File: config.mk
export PLATFORM = ihp-sg13g2
export DESIGN_NAME = tnoc_flit_vc_merger
export DESIGN_NICKNAME = d
export VERILOG_FILES = /design/src/rtl/tnoc_vc_merge_pkg.sv /design/src/rtl/tnoc_rr_arbiter.sv /design/src/rtl/tnoc_flit_vc_merger.sv
export SDC_FILE = /design/constraint.sdc
export NUM_CORES = 1
export LEC_CHECK = 0
export BUFFER_PORTS_ARGS = -buffer_cell sg13g2_buf_4
export CELL_PAD_IN_SITES_DETAIL_PLACEMENT = 1
export CELL_PAD_IN_SITES_GLOBAL_PLACEMENT = 2
export CORE_MARGIN = 20
export CORE_UTILIZATION = 16
export CTS_BUF_LIST = sg13g2_buf_16
export DETAILED_ROUTE_END_ITERATION = 8
export GPL_TIMING_DRIVEN = 1
export PLACE_DENSITY_LB_ADDON = 0.1
export SLEW_MARGIN = 10
export SYNTH_ARGS = -nofsm -noshare
export SYNTH_HDL_FRONTEND = slang
export SYNTH_SLANG_ARGS = --single-unit
File: constraint.sdc
create_clock -name clk -period 1.6 [get_ports clk]
set_input_delay 0.16 -clock clk [delete_from_list [all_inputs] [get_ports clk]]
set_output_delay 0.16 -clock clk [all_outputs]
set_load 0.02 [all_outputs]
File: src/rtl/tnoc_vc_merge_pkg.sv
// rtl/tnoc_vc_merge_pkg.sv - shared types and round-robin pick function for the VC merger
package tnoc_vc_merge_pkg;

    localparam int TNOC_MAX_CHANNELS = 32;
    localparam int TNOC_MAX_VC_WIDTH = 5;

    typedef enum logic [0:0] {
        TNOC_MERGE_IDLE   = 1'b0,
        TNOC_MERGE_LOCKED = 1'b1
    } tnoc_merge_state_e;

    typedef struct packed {
        logic                         found;
        logic [TNOC_MAX_VC_WIDTH-1:0] idx;
    } tnoc_rr_pick_t;

    // First requester after ptr, searching ptr+1, ptr+2, ... with wrap modulo channels.
    function automatic tnoc_rr_pick_t tnoc_rr_select(
        input logic [TNOC_MAX_CHANNELS-1:0] req,
        input int unsigned                  ptr,
        input int unsigned                  channels
    );
        tnoc_rr_pick_t pick;
        int unsigned   cand;
        pick = '0;
        for (int unsigned i = 1; i <= TNOC_MAX_CHANNELS; i++) begin
            if ((i <= channels) && !pick.found) begin
                cand = (ptr + i) % channels;
                if (req[cand[TNOC_MAX_VC_WIDTH-1:0]]) begin
                    pick.found = 1'b1;
                    pick.idx   = TNOC_MAX_VC_WIDTH'(cand);
                end
            end
        end
        return pick;
    endfunction

endpackage

File: src/rtl/tnoc_rr_arbiter.sv
// rtl/tnoc_rr_arbiter.sv - round-robin arbiter with grant hold until the grant is consumed
module tnoc_rr_arbiter
    import tnoc_vc_merge_pkg::*;
#(
    parameter int CHANNELS = 2,
    parameter int VC_WIDTH = (CHANNELS > 1) ? $clog2(CHANNELS) : 1
) (
    input  logic                clk,
    input  logic                rst_n,
    input  logic [CHANNELS-1:0] req,
    input  logic                update,
    output logic [CHANNELS-1:0] grant_onehot,
    output logic [VC_WIDTH-1:0] grant_idx,
    output logic                grant_valid
);

    logic [VC_WIDTH-1:0]          rr_ptr_q;
    logic                         hold_q;
    logic [VC_WIDTH-1:0]          hold_idx_q;
    logic                         hold_eff;
    logic [TNOC_MAX_CHANNELS-1:0] req_ext;
    tnoc_rr_pick_t                pick;

    // Grant selection: a presented-but-unaccepted grant stays put while its requester is still asking.
    always_comb begin
        req_ext                 = '0;
        req_ext[CHANNELS-1:0]   = req;
        pick                    = tnoc_rr_select(req_ext, 32'(rr_ptr_q), 32'(CHANNELS));
        hold_eff                = hold_q && req[hold_idx_q];
        grant_valid             = hold_eff || pick.found;
        grant_idx               = hold_eff ? hold_idx_q : VC_WIDTH'(pick.idx);
        grant_onehot            = '0;
        for (int c = 0; c < CHANNELS; c++) begin
            grant_onehot[c] = grant_valid && (grant_idx == VC_WIDTH'(c));
        end
    end

    // Pointer advances only on a consumed grant; otherwise remember what was presented.
    always_ff @(posedge clk) begin
        if (!rst_n) begin
            rr_ptr_q   <= VC_WIDTH'(CHANNELS - 1);
            hold_q     <= 1'b0;
            hold_idx_q <= '0;
        end else if (update) begin
            rr_ptr_q   <= grant_idx;
            hold_q     <= 1'b0;
        end else begin
            hold_q     <= grant_valid;
            hold_idx_q <= grant_idx;
        end
    end

endmodule

File: src/rtl/tnoc_flit_vc_merger.sv
// rtl/tnoc_flit_vc_merger.sv - packet-granular round-robin merge of per-VC flit streams onto one link
module tnoc_flit_vc_merger
    import tnoc_vc_merge_pkg::*;
#(
    parameter int CHANNELS   = 2,
    parameter int FLIT_WIDTH = 64,
    parameter int VC_WIDTH   = (CHANNELS > 1) ? $clog2(CHANNELS) : 1
) (
    input  logic                           clk,
    input  logic                           rst_n,
    input  logic [CHANNELS-1:0]            i_valid,
    output logic [CHANNELS-1:0]            o_ready,
    input  logic [CHANNELS-1:0]            i_head,
    input  logic [CHANNELS-1:0]            i_tail,
    input  logic [CHANNELS*FLIT_WIDTH-1:0] i_flit,
    output logic                           o_valid,
    input  logic                           i_ready,
    output logic                           o_head,
    output logic                           o_tail,
    output logic [FLIT_WIDTH-1:0]          o_flit,
    output logic [VC_WIDTH-1:0]            o_vc
);

    tnoc_merge_state_e   state_q;
    tnoc_merge_state_e   state_d;
    logic [VC_WIDTH-1:0] lock_vc_q;

    logic [CHANNELS-1:0] arb_req;
    logic [CHANNELS-1:0] grant_onehot;
    logic [VC_WIDTH-1:0] grant_idx;
    logic                grant_valid;
    logic                arb_update;

    logic [VC_WIDTH-1:0]   sel;
    logic                  sel_valid;
    logic                  sel_head;
    logic                  sel_tail;
    logic [FLIT_WIDTH-1:0] sel_flit;
    logic                  active;
    logic                  xfer;

    // Only head flits compete, and only while no packet owns the link.
    always_comb begin
        arb_req    = (state_q == TNOC_MERGE_IDLE) ? (i_valid & i_head) : '0;
        arb_update = (state_q == TNOC_MERGE_IDLE) && xfer;
    end

    tnoc_rr_arbiter #(
        .CHANNELS (CHANNELS),
        .VC_WIDTH (VC_WIDTH)
    ) u_arb (
        .clk          (clk),
        .rst_n        (rst_n),
        .req          (arb_req),
        .update       (arb_update),
        .grant_onehot (grant_onehot),
        .grant_idx    (grant_idx),
        .grant_valid  (grant_valid)
    );

    // State register plus the owning channel captured on a non-tail head transfer.
    always_ff @(posedge clk) begin
        if (!rst_n) begin
            state_q   <= TNOC_MERGE_IDLE;
            lock_vc_q <= '0;
        end else begin
            state_q <= state_d;
            if ((state_q == TNOC_MERGE_IDLE) && xfer && !sel_tail) begin
                lock_vc_q <= sel;
            end
        end
    end

    // Next state: a multi-flit head locks the link, its tail releases it.
    always_comb begin
        state_d = state_q;
        case (state_q)
            TNOC_MERGE_IDLE:   if (xfer && !sel_tail) state_d = TNOC_MERGE_LOCKED;
            TNOC_MERGE_LOCKED: if (xfer && sel_tail)  state_d = TNOC_MERGE_IDLE;
            default:           state_d = TNOC_MERGE_IDLE;
        endcase
    end

    // Output mux: owner channel when locked, arbiter grant when idle; everything quiet in reset.
    always_comb begin
        sel       = (state_q == TNOC_MERGE_LOCKED) ? lock_vc_q : grant_idx;
        sel_valid = 1'b0;
        sel_head  = 1'b0;
        sel_tail  = 1'b0;
        sel_flit  = '0;
        for (int c = 0; c < CHANNELS; c++) begin
            if (sel == VC_WIDTH'(c)) begin
                sel_valid = i_valid[c];
                sel_head  = i_head[c];
                sel_tail  = i_tail[c];
                sel_flit  = i_flit[c*FLIT_WIDTH +: FLIT_WIDTH];
            end
        end
        active  = rst_n && ((state_q == TNOC_MERGE_LOCKED) ? sel_valid : grant_valid);
        xfer    = active && i_ready;
        o_valid = active;
        o_head  = active && sel_head;
        o_tail  = active && sel_tail;
        o_flit  = active ? sel_flit : '0;
        o_vc    = active ? sel : '0;
        o_ready = '0;
        if (rst_n && i_ready) begin
            if (state_q == TNOC_MERGE_LOCKED) begin
                for (int c = 0; c < CHANNELS; c++) begin
                    o_ready[c] = (lock_vc_q == VC_WIDTH'(c));
                end
            end else begin
                o_ready = grant_onehot;
            end
        end
    end

    // Protocol checks: body flits without an owner, and a new head inside an owned packet.
    idle_body_flit: assert property (@(posedge clk) disable iff (!rst_n)
        (state_q == TNOC_MERGE_IDLE) |-> ((i_valid & ~i_head) == '0));

    locked_head_flit: assert property (@(posedge clk) disable iff (!rst_n)
        ((state_q == TNOC_MERGE_LOCKED) && sel_valid) |-> !sel_head);

endmodule
[After elaboration in Yosys (flattened, before gate mapping)]
Cells that the tools add are included.
Operators by class
  add/sub/neg operators: 2
  $lt $le $gt $ge: 3
  multiplexer cells: 24
  bitwise gates (word level): 5
  reductions and logical operators: 15
Operators by type and width (number)
  64-bit 2-to-1 mux: 2
  6-bit 2-to-1 mux: 3
  1-bit 2-to-1 mux: 15
  1-bit logical AND: 12
  1-bit by 6-bit less-than comparator with 1-bit output, second input constant: 2
  2-bit 2-to-1 mux: 3
  1-bit inverter: 4
  1-bit adder, second input constant: 2
  2-bit bitwise AND: 1
  1-bit by 2-bit less-than comparator with 1-bit output, second input constant: 1
  1-bit case mux with 2 select lines: 1
  2-bit OR reduction: 1
  1-bit logical NOT: 1
  1-bit logical OR: 1
Word-level totals
  flip-flop bits (word level): 5
  bits of input ports: 137
  output and inout bits: 70
  logic and storage cells: 54

[Logic depth before layout (Yosys ltp)]
Gate-level depths: netlist of the first run.
  depth after elaboration: 16
  depth in mapped cells: 8

[Cells and area by module]
From an unflattened synthesis of the first run, not the netlist that was laid out.
Unflattened totals
  cell total of the unflattened synthesis: 278
  area total of the unflattened synthesis: 2759.7 sq um
Modules (own cells, without submodules)
  tnoc_flit_vc_merger: times used 1, cells an instance 254, area an instance 2427.7 sq um, seq. area each 98.0 sq um
  tnoc_rr_arbiter: times used 1, cells an instance 24, area an instance 332.0 sq um, seq. area each 147.0 sq um

[Worst setup path after synthesis of the first run]
Ideal clock, no wire load.
  path type: flip-flop to output port
  start: reg state_q
  end: out o_ready[0]
  arrival time: 980 ps
  setup slack: 460 ps
  cell stages (with the launch flop): 8
  path buffers: 4
  cell sequence: dfrbpq_1 -> buf_8 -> nor4_2 -> or3_1 -> buf_8 -> buf_16 -> buf_8 -> and4_1
On the way
  word-level cells in the longest chain between the ends: 11
  elaborated cells between the ends (all ways): 17
  those cells by class: mux (13); bitwise (1); reduce/logical (3)
Ends and longest elaborated chain
  start: declaration: line tnoc_flit_vc_merger.sv:24  | tnoc_merge_state_e state_q;
  start signal: assignment: line tnoc_flit_vc_merger.sv:67  | state_q <= state_d;
  2-bit 2-to-1 mux: line tnoc_flit_vc_merger.sv:44  | arb_req = (state_q == TNOC_MERGE_IDLE) ? (i_valid & i_head) : '0;
  1-bit 2-to-1 mux (not written as such) (2 in series): line tnoc_vc_merge_pkg.sv:29  | if (req[cand[TNOC_MAX_VC_WIDTH-1:0]]) begin
  6-bit 2-to-1 mux (2 in series): line tnoc_vc_merge_pkg.sv:29
  6-bit 2-to-1 mux: line tnoc_vc_merge_pkg.sv:27  | if ((i <= channels) && !pick.found) begin
  1-bit 2-to-1 mux: line tnoc_rr_arbiter.sv:31  | grant_idx = hold_eff ? hold_idx_q : VC_WIDTH'(pick.idx);
  1-bit inverter: line tnoc_rr_arbiter.sv:34  | grant_onehot[c] = grant_valid && (grant_idx == VC_WIDTH'(c));
  1-bit logical AND: line tnoc_rr_arbiter.sv:34
  2-bit 2-to-1 mux (*): line tnoc_flit_vc_merger.sv:108  | if (state_q == TNOC_MERGE_LOCKED) begin
  2-bit 2-to-1 mux (*): line tnoc_flit_vc_merger.sv:107  | if (rst_n && i_ready) begin
  end: declaration: line tnoc_flit_vc_merger.sv:12  | output logic [CHANNELS-1:0] o_ready,
Mark *: on every way between the ends. The rest lies on a longest branch, timed or not. The select of a mux whose other input is x is not followed.

[Final worst setup path of the first run]
  start: reg state_q
  end: out o_flit[30]
On the way
  word-level cells in the longest chain between the ends: 12
  elaborated cells between the ends (all ways): 19
  those cells by class: mux (16); reduce/logical (3)
Ends and longest elaborated chain
  2-bit 2-to-1 mux: line tnoc_flit_vc_merger.sv:44
  1-bit 2-to-1 mux (not written as such) (2 in series): line tnoc_vc_merge_pkg.sv:29
  6-bit 2-to-1 mux (2 in series): line tnoc_vc_merge_pkg.sv:29
  6-bit 2-to-1 mux: line tnoc_vc_merge_pkg.sv:27
  1-bit 2-to-1 mux: line tnoc_rr_arbiter.sv:31
  1-bit 2-to-1 mux: line tnoc_flit_vc_merger.sv:86  | sel = (state_q == TNOC_MERGE_LOCKED) ? lock_vc_q : grant_idx;
  1-bit 2-to-1 mux: line tnoc_flit_vc_merger.sv:92  | if (sel == VC_WIDTH'(c)) begin
  1-bit 2-to-1 mux: line tnoc_flit_vc_merger.sv:99  | active = rst_n && ((state_q == TNOC_MERGE_LOCKED) ? sel_valid : grant_valid);
  1-bit logical AND: line tnoc_flit_vc_merger.sv:99
  64-bit 2-to-1 mux (*): line tnoc_flit_vc_merger.sv:104  | o_flit = active ? sel_flit : '0;
  end: declaration: line tnoc_flit_vc_merger.sv:20  | output logic [FLIT_WIDTH-1:0] o_flit,
Marked as above.

==> results of run 1 <==
==> area by class of cell <==
| type | instances | area (sq um) |
|---|---|---|
| clock buffer | 3 | 136 |
| clock inverter | 1 | 5.44 |
| fill | 1174 | 9330 |
| inverter | 2 | 10.9 |
| multi-input combinational | 235 | 1940 |
| sequential | 5 | 245 |
| tie | 5 | 36.3 |
| timing repair buffer | 247 | 3400 |
==> repair_timing <==
item	CTS	global route
hold buffers	0	0
pin swaps	1	2
setup endpoints to repair	1	51
setup buffers	0	3
==> logic make-up (layout without fill, tap and decap cells) <==
kind of cell	count (synthesis)	in the layout	synth area share (%)
buffers and inverters	26	253	12.5
other	1	5	0.290
AOI/OAI and AO/OA	73	73	26.7
and+or+nand+nor	160	160	49.3
muxes	2	2	1.45
DFF	5	5	9.80
==> metrics by stage <==
step	cells	hold WS [ns]	util, %	worst slack [ns]
after CTS	495	0.191	38.0	0.0178
after global placement	491	0.320	37.1	0.124
after detailed placement	491	0.317	37.1	0.127
after floorplan	271	0.220	-	0.460
after global routing	498	0.195	38.2	0.00367
final	498	0.197	38.2	0.125
==> synthesized netlist by cell type (2+ instances only) <==
| cell type | number | area, sq um |
|---|---|---|
| nor3_1 | 3 | 27.2 |
| buf_1 | 6 | 43.5 |
| inv_1 | 2 | 10.9 |
| buf_8 | 4 | 94.3 |
| dfrbpq_1 | 5 | 245 |
| mux2_1 | 2 | 36.3 |
| nor2_1 | 3 | 21.8 |
| and2_1 | 3 | 27.2 |
| nand2b_1 | 3 | 27.2 |
| nor2b_1 | 4 | 36.3 |
| nand3_1 | 2 | 18.1 |
| nand2_1 | 136 | 987 |
| buf_2 | 13 | 118 |
| o21ai_1 | 3 | 27.2 |
| a21oi_1 | 68 | 617 |
==> power by group through the flow <==
stage,clock (mW),sequential (mW),combinational [mW]
6_report,0.333,0.180,0.820
5_1_grt,0.343,0.181,0.893
4_1_cts,0.336,0.180,0.828
3_5_place_dp,0,0.181,0.825
3_3_place_gp,0,0.181,0.818
2_1_floorplan,0,0.179,0.377
==> critical path: stages, from the launching register on <==
cell and delay [ns]:
dfrbpq_1 0.22, buf_1 0.14, nand2b_1 0.10, nand3_1 0.08
buf_4 0.10, buf_1 0.13, buf_1 0.17, a21oi_1 0.11
buf_4 0.13
==> worst max-delay path by stage <==
stage                   start          to  slack [ns]  cells after the start
2_1_floorplan         state_q  o_ready[0]        0.46                      7
3_3_place_gp   u_arb.rr_ptr_q   o_flit[8]        0.12                      8
3_5_place_dp   u_arb.rr_ptr_q   o_flit[8]        0.13                      8
4_1_cts        u_arb.rr_ptr_q   o_flit[8]        0.02                      8
5_1_grt        u_arb.rr_ptr_q  o_flit[38]       0.004                      8
6_report              state_q  o_flit[30]        0.12                      8
==> layer usage <==
metal | track usage [%] | wire length, um | vias up
Metal5 | 0 | 0 | -
Metal2 | 16.8 | 7450 | 1043
Metal3 | 11.3 | 6900 | 14
Metal1 | - | - | 1329
Metal4 | 0 | 77 | 0
==> sequential cells by signal, summed over array words and instances, names as in the netlist <==
signal and count:
state_q 1, u_arb.rr_ptr_q 1, u_arb.hold_idx_q 1, lock_vc_q 1
u_arb.hold_q 1
==> results.yml, run 1 <==
outcome:
  status: "complete, no violations"
timing:
  final_max_slew_viol_count: 0
  maxSlewHeadroom_pct: 86.6
  worst_pin_slew_ns: 0.335
  fin_skew_ns: 0.000244
  layout_min_cycle_time_ns: 1.48
  fin_crit_sh_pct: 92.2
  hold_viol: 0
  rsz0062_at_grt: "no"
  drv_fanout: 0
  setup_tns_ns: 0
  fmaxAchievable_mhz: 678
  final-setup-viol-count: 0
power:
  p_total_mw: 1.33
  power.leakage_nw: 594
  power_density_nw_per_um2: 231
  seqPwrFrac_pct: 13.5
  intPower_uw: 884
  peakVddDrop_uv: 3200
  p_sw_share_pct: 33.6
  power_frac_comb_pct: 61.5
  p_sw_uw: 448
  p_clk_share_pct: 25.0
global_routing:
  grt_usage_pct: 6.87
  antenna_found_initial: 0
  grt_pass1_vias: 2625
  grt_pass1_wl_mm: 20.3
  grt-ovfl-total: 0
  grt_start_max_net_pins: 9
hold_path:
  hp-class: "in -> reg"
  holdPathStages: 2
  min_to: "u_arb.hold_q"
  hold_path.startpoint: "i_ready"
cells_and_area:
  layout_common_cells: "buf_4 (209), nand2_1 (136), a21oi_1 (68)"
  area_growth_pct: 131
  drive_above_1_share_pct: 45.2
  final_nets: 636
  final_area_sq_um: 5770
  final_common_cell: "buf_4"
  antenna_cells: 0
job:
  drv_cap: 0
synthesis:
  synth-warning-count: 1
  syn_inst: 267
  synth_area_sq_um: 2500
  yosys_most_used_dff: "dfrbpq_1"
  ys_seq_area_share_pct: 9.80
  syn_area_per_cell_sq_um: 9.36
  yosysUniqueCellTypes: 25
  synth_seq_cells: 5
floorplan:
  initial_core_util_pct: 16.6
  coreArea_sq_um: 15100
  die-area_sq_um: 27200
  ioPinCount: 207
  num_tap_cells: 0
  die-width_um: 165
  dieHeight_um: 165
  row_count: 32
place:
  io_buffers: 206
  placed_area_sq_um: 5600
  dpl.hpwl_mm: 13.2
  place.gp.congestion: 0.596
worst_setup_path:
  cp.arrival_ns: 1.32
  end_kind: "output port"
  crit_path_max_fanout: 8
  reg2reg_depth: 5
  start_kind: "flop"
  cp.required_ns: 1.44
  rr_startpoint: "state_q"
  reg2reg_to: "lock_vc_q"
  r2r_setup_slack_ns: 0.49
  critPathKind: "reg -> out"
routing:
  dr.first_iter.drc_count: 68
  wl_mm: 14.4
  routedWlPerCell_um: 29.0
  drtPass1Iterations: 4
  drc: 0
  viasPerCell: 4.79
  ant_nets: 0
  num_vias: 2386
clocking:
  htree_levels: 1
  numCtsBuffers: 3
  tritoncts: "done"
  cts-root-buf: "buf_16"
  cts-resized-gates: 0
  clk_path_buf_depth: 2
  path_clk_slew_ns: 0.02
  clock_sinks: 5
  clk_latency_ns: 0.12
Note: power is estimated with default switching activity, not from simulation.
==> run 2, diff against run 1 <==
Settings changed: PLACE_DENSITY set to 0.85, PLACE_DENSITY_LB_ADDON 0.1 to not set, RECOVER_POWER set to 100.
Clock period 1.6 ns to 1.8 ns, I/O delays scaled along.
==> run 2 against run 1 <==
Net effect:
- design area down 10%
- critical path type unchanged
- highest routed layer unchanged
- clock-buffer cell count unchanged
- non-clock buffer count down 1
==> results.yml, run 2 (synthesized netlist as in run 1, its figures left out) <==
worst_setup_path:
  crit_chain: "nor4_2, or3_1, buf_2, buf_1, nand2_1, a21oi_1, buf_1"
  cp.arrival_ns: 1.42
  r2r_setup_slack_ns: 0.69
  start_kind: "flop"
  reg2reg_depth: 6
  critical_path.most_common_cell: "buf_1"
  worst_path_max_delay_cell: "or3_1"
  reg2reg_to: "state_q"
  critPathKind: "reg -> out"
  slowest_delay_ns: 0.23
  end_kind: "output port"
  cp.buffers_inverters: 3
  crit_family: "simple AND/OR/NAND/NOR gates"
  rr_startpoint: "u_arb.rr_ptr_q"
  crit_path_max_fanout: 8
  cp.required_ns: 1.62
hold_path:
  hold_path.startpoint: "i_ready"
  hp-class: "in -> reg"
  holdPathStages: 2
  min_to: "u_arb.hold_q"
place:
  dp_cells: 493
  io_buffers: 206
  placed_area_sq_um: 5530
  place.gp.congestion: 0.620
  dpl.hpwl_mm: 13.5
  dp_slack_ns: 0.203
timing:
  hold_viol: 0
  final_max_slew_viol_count: 0
  worst_pin_slew_ns: 0.305
  layout_min_cycle_time_ns: 1.60
  fmaxAchievable_mhz: 623
  drv_fanout: 0
  fin_crit_sh_pct: 89.1
  setup_tns_ns: 0
  fin_skew_ns: 0.000680
  setup_ws_ns: 0.195
  rsz0062_at_grt: "no"
  final-setup-viol-count: 0
  maxSlewHeadroom_pct: 87.9
routing:
  drtPass1Iterations: 4
  num_vias: 2444
  dr.first_iter.drc_count: 61
  viasPerCell: 4.92
  wl_mm: 14.8
  drc: 0
  ant_nets: 0
  routedWlPerCell_um: 29.7
floorplan:
  dieHeight_um: 165
  die-width_um: 165
  die-area_sq_um: 27200
  ioPinCount: 207
  initial_core_util_pct: 16.6
  row_count: 32
  num_tap_cells: 0
  coreArea_sq_um: 15100
clocking:
  cts_hold_buf: 0
  tritoncts: "done"
  cts-resized-gates: 0
  htree_levels: 1
  clock_sinks: 5
  post-cts-setup-buffers: 0
  clk_latency_ns: 0.12
  clk_path_buf_depth: 2
  cts-root-buf: "buf_16"
  path_clk_slew_ns: 0.02
  numCtsBuffers: 3
global_routing:
  grt-ovfl-total: 0
  grt_pass1_vias: 2729
  grtUsagemetal2_pct: 16.6
  antenna_found_initial: 0
  grt_usage_pct: 7.09
  grt_pass1_wl_mm: 21.0
  grt_start_max_net_pins: 9
  metal3_usage_pct: 12.2
  busiest_layer: "Metal2"
  use_metal4_pct: 0
outcome:
  status: "complete, no violations"
cells_and_area:
  antenna_cells: 0
  final_area_sq_um: 5190
  drive_above_1_share_pct: 30.2
  final_common_cell: "buf_4"
  final_nets: 635
  layout_common_cells: "buf_4 (141), nand2_1 (136), buf_1 (101)"
  area_growth_pct: 108
  fin_util_pct: 34.4
  layoutNonFillerInstCount: 497
power:
  power.leakage_nw: 603
  peakVddDrop_uv: 1690
  power_density_nw_per_um2: 208
job:
  drv_cap: 0
run 2: worst max path at each step:
| stage | start | endpoint | depth (start not counted) |
|---|---|---|---|
| final | state_q | o_flit[41] | 7 |
| after global routing | u_arb.rr_ptr_q | o_flit[21] | 9 |
| after CTS | state_q | o_flit[40] | 7 |
| after detailed placement | i_head[0] | o_flit[41] | 9 |
| after global placement | i_head[0] | o_flit[40] | 9 |
| after floorplan | state_q | o_ready[0] | 7 |
run 2: area by class of cell:
type | instances | area (sq um)
clock buffers | 3 | 136
clock inverters | 1 | 5.44
fillers | 1238 | 9900
inverters | 2 | 10.9
multi-input cells | 235 | 1930
flip-flops and latches | 5 | 245
tie cells | 5 | 36.3
repair buffers | 246 | 2830
run 2: where the power goes:
part / switching [mW] / internal, mW / total (mW)
Sequential: 0.00419 / 0.157 / 0.161
Combinational: 0.336 / 0.287 / 0.623
Clock: 0.0540 / 0.243 / 0.298
run 2: per-stage QoR:
stage	hold slack (ns)	power, mW
2_1_floorplan	0.240	0.494
5_1_grt	0.225	1.16
4_1_cts	0.216	1.17
3_3_place_gp	0.339	0.859
6_report	0.218	1.08
3_5_place_dp	0.341	0.872
run 2: routing by layer:
| layer | wire, um | part of all wire [%] |
|---|---|---|
| Metal5 | 0 | 0 |
| Metal4 | 65 | 0.44 |
| Metal3 | 7420 | 50 |
| Metal2 | 7290 | 49 |
==> run 3, diff against run 2 <==
Settings changed: ABC_AREA set to 1, CELL_PAD_IN_SITES_DETAIL_PLACEMENT 1 to not set, CELL_PAD_IN_SITES_GLOBAL_PLACEMENT 2 to not set, CORE_UTILIZATION 16 to 30, PLACE_DENSITY 0.85 to 0.67.
==> run 3 against run 2 <==
Net effect:
- utilization rose by 27 points
- highest routed layer unchanged
- sequential cell count did not move
- die area fell by 33%
- sequential share of layout area fell by 0.087 points
- non-clock buffer count fell by 5
- design area rose by 1.9%
- clock skew barely moved
- sequential power fell by 3%
- clock power fell by 1%
==> results.yml, run 3 <==
synthesis:
  yosys-top-cells-count: "nand2_1 (140), a21oi_1 (39), a21oi_2 (32)"
  synth_top_area_share_pct: 37.6
  synth_comb_area_leader: "simple AND/OR/NAND/NOR gates"
  syn_area_per_cell_sq_um: 10.1
  ys_seq_area_share_pct: 9.07
  yosys_most_used_dff: "dfrbpq_1"
  synth.mux.area_fraction_pct: 0
  synthTopCellsByArea: "nand2_1 (38%), a21oi_2 (17%), a21oi_1 (13%), dfrbpq_1 (9.1%), buf_16 (5.0%)"
  synth_area_sq_um: 2700
  synth_seq_cells: 5
  synth_xor_area_share_pct: 0
  synth_largest_area_cell: "nand2_1"
  synthMostInstantiatedCell: "nand2_1"
  synth-simple-area-share_pct: 43.5
  synth-warning-count: 1
  syn_inst: 266
  synth-compound-area-share_pct: 31.7
  yosysUniqueCellTypes: 23
global_routing:
  grt_pass1_wl_mm: 18.9
  grt-ovfl-total: 0
  grt_start_max_net_pins: 9
  grt_usage_pct: 9.65
  antenna_found_initial: 0
  grt_pass1_vias: 2544
timing:
  hold_viol: 0
  fmaxAchievable_mhz: 628
  setup_tns_ns: 0
  final-setup-viol-count: 0
  worst_hold_slack_ns: 0.208
  maxSlewHeadroom_pct: 92.0
  rsz0062_at_grt: "no"
  worst_pin_slew_ns: 0.201
  setup_ws_ns: 0.208
  fin_crit_sh_pct: 88.4
  layout_min_cycle_time_ns: 1.59
  fin_skew_ns: 0.000506
  drv_fanout: 0
  final_max_slew_viol_count: 0
power:
  p_total_uw: 886
  p_clk_share_pct: 33.1
  peakVddDrop_uv: 3840
  power.leakage_nw: 242
  seqPwrFrac_pct: 17.6
  power_density_nw_per_um2: 167
  power_frac_comb_pct: 49.3
  p_sw_share_pct: 30.0
  intPower_uw: 620
  p_sw_uw: 265
floorplan:
  coreArea_sq_um: 8580
  die-area_sq_um: 18200
  row_count: 24
  ioPinCount: 207
  die-width_um: 135
  dieHeight_um: 135
  num_tap_cells: 0
  initial_core_util_pct: 31.5
routing:
  ant_nets: 0
  viasPerCell: 4.88
  drtPass1Iterations: 4
  dr.first_iter.drc_count: 117
  routedWlPerCell_um: 26.4
  wl_mm: 13.0
  drc: 0
  num_vias: 2404
cells_and_area:
  layout_common_cells: "buf_4 (145), nand2_1 (140), buf_1 (95)"
  drive_above_1_share_pct: 37.7
  multi_input_area_sq_um: 2020
  final_nets: 631
  seqCellArea_sq_um: 245
  area_growth_pct: 96.0
  fill_cells: 544
  antenna_cells: 0
  final_common_cell: "buf_4"
clocking:
  clock_sinks: 5
  tritoncts: "done"
  cts_hold_buf: 0
  cts-root-buf: "buf_16"
  path_clk_slew_ns: 0.02
  post-cts-setup-buffers: 0
  clk_path_buf_depth: 2
  cts-resized-gates: 0
  clk_latency_ns: 0.12
  numCtsBuffers: 3
  htree_levels: 1
worst_setup_path:
  r2r_setup_slack_ns: 0.65
  reg2reg_depth: 10
  slowest_delay_ns: 0.20
  reg2reg_to: "lock_vc_q"
  cp.arrival_ns: 1.41
  crit_path_max_fanout: 8
  rr_startpoint: "u_arb.rr_ptr_q"
  crit_chain: "nor2_1, nor2_2, nand2_1, nand2_2, nand2_2, inv_4, buf_1, buf_1, nand2_1, a21oi_1, buf_1"
  cp.required_ns: 1.62
  critical_path.most_common_cell: "buf_1"
  start_kind: "flop"
  critPathKind: "reg -> out"
  worst_path_max_delay_cell: "buf_1"
  end_kind: "output port"
hold_path:
  hp-class: "in -> reg"
  holdPathStages: 2
  min_to: "u_arb.hold_q"
  hold_path.startpoint: "i_ready"
place:
  dpl.hpwl_mm: 11.8
  io_buffers: 206
  dp_slack_ns: 0.238
  place.gp.congestion: 0.642
outcome:
  status: "complete, no violations"
job:
  drv_cap: 0
==> run 3: cell count changes after synthesis, moves of 3 or more <==
cell	before	now
a21oi_1	68	39
a21oi_2	0	32
and2_1	3	0
buf_1	6	3
buf_2	13	9
buf_4	0	3
nand2_1	136	140
==> run 3: power by group through the flow <==
stage / logic (mW) / registers, mW / clock network, mW
3_3_place_gp: 0.479 / 0.157 / 0
2_1_floorplan: 0.216 / 0.156 / 0
6_report: 0.436 / 0.156 / 0.294
4_1_cts: 0.488 / 0.156 / 0.294
3_5_place_dp: 0.486 / 0.157 / 0
5_1_grt: 0.473 / 0.156 / 0.301
==> run 3: area by class of cell <==
| type | count | share of cell area (%) |
|---|---|---|
| clock inverters | 1 | 0.103 |
| repair buffers | 241 | 53.0 |
| tie cells | 5 | 0.686 |
| multi-input cells | 232 | 38.3 |
| inverters | 6 | 0.754 |
| flip-flops and latches | 5 | 4.63 |
| clock buffers | 3 | 2.57 |
==> run 3: worst max-delay path by stage <==
stage,startpoint,to,slack [ns],depth (start not counted)
after global routing,u_arb.rr_ptr_q,o_flit[12],0.05,11
after floorplan,i_head[0],o_flit[20],0.65,10
after detailed placement,i_head[0],o_flit[62],0.24,12
final,u_arb.rr_ptr_q,o_flit[60],0.21,11
after CTS,u_arb.rr_ptr_q,o_flit[62],0.20,11
after global placement,i_head[0],o_flit[16],0.26,12
==> run 3: worst max-delay path, delay by kind of cell (launching register included) <==
kind | cells | cell delay (ns)
buffers and inverters | 4 | 0.56
AND/OR/NAND/NOR | 6 | 0.45
flip-flops | 1 | 0.18
AO/OA/AOI/OAI | 1 | 0.10
==> run 3: kinds of logic after synthesis <==
family | Yosys count
and+or+nand+nor | 157
other | 1
AOI/OAI and AO/OA | 75
DFF | 5
buffers and inverters | 28
==> run 3: metal layers <==
| layer | GRT usage [%] | routed length [um] | vias up |
|---|---|---|---|
| Metal2 | 24.1 | 6830 | 1067 |
| Metal4 | 0 | 172 | 0 |
| Metal5 | 0 | 0 | - |
| Metal1 | - | - | 1307 |
| Metal3 | 15.5 | 6040 | 30 |
==> run 3: metrics by stage <==
step,cell area [sq um],util (%),instances
global placement,5610,65.4,489
detailed placement,5610,65.4,489
CTS,5750,67.0,493
floorplan,2730,-,270
finish,5290,61.7,493
global route,5290,61.7,493
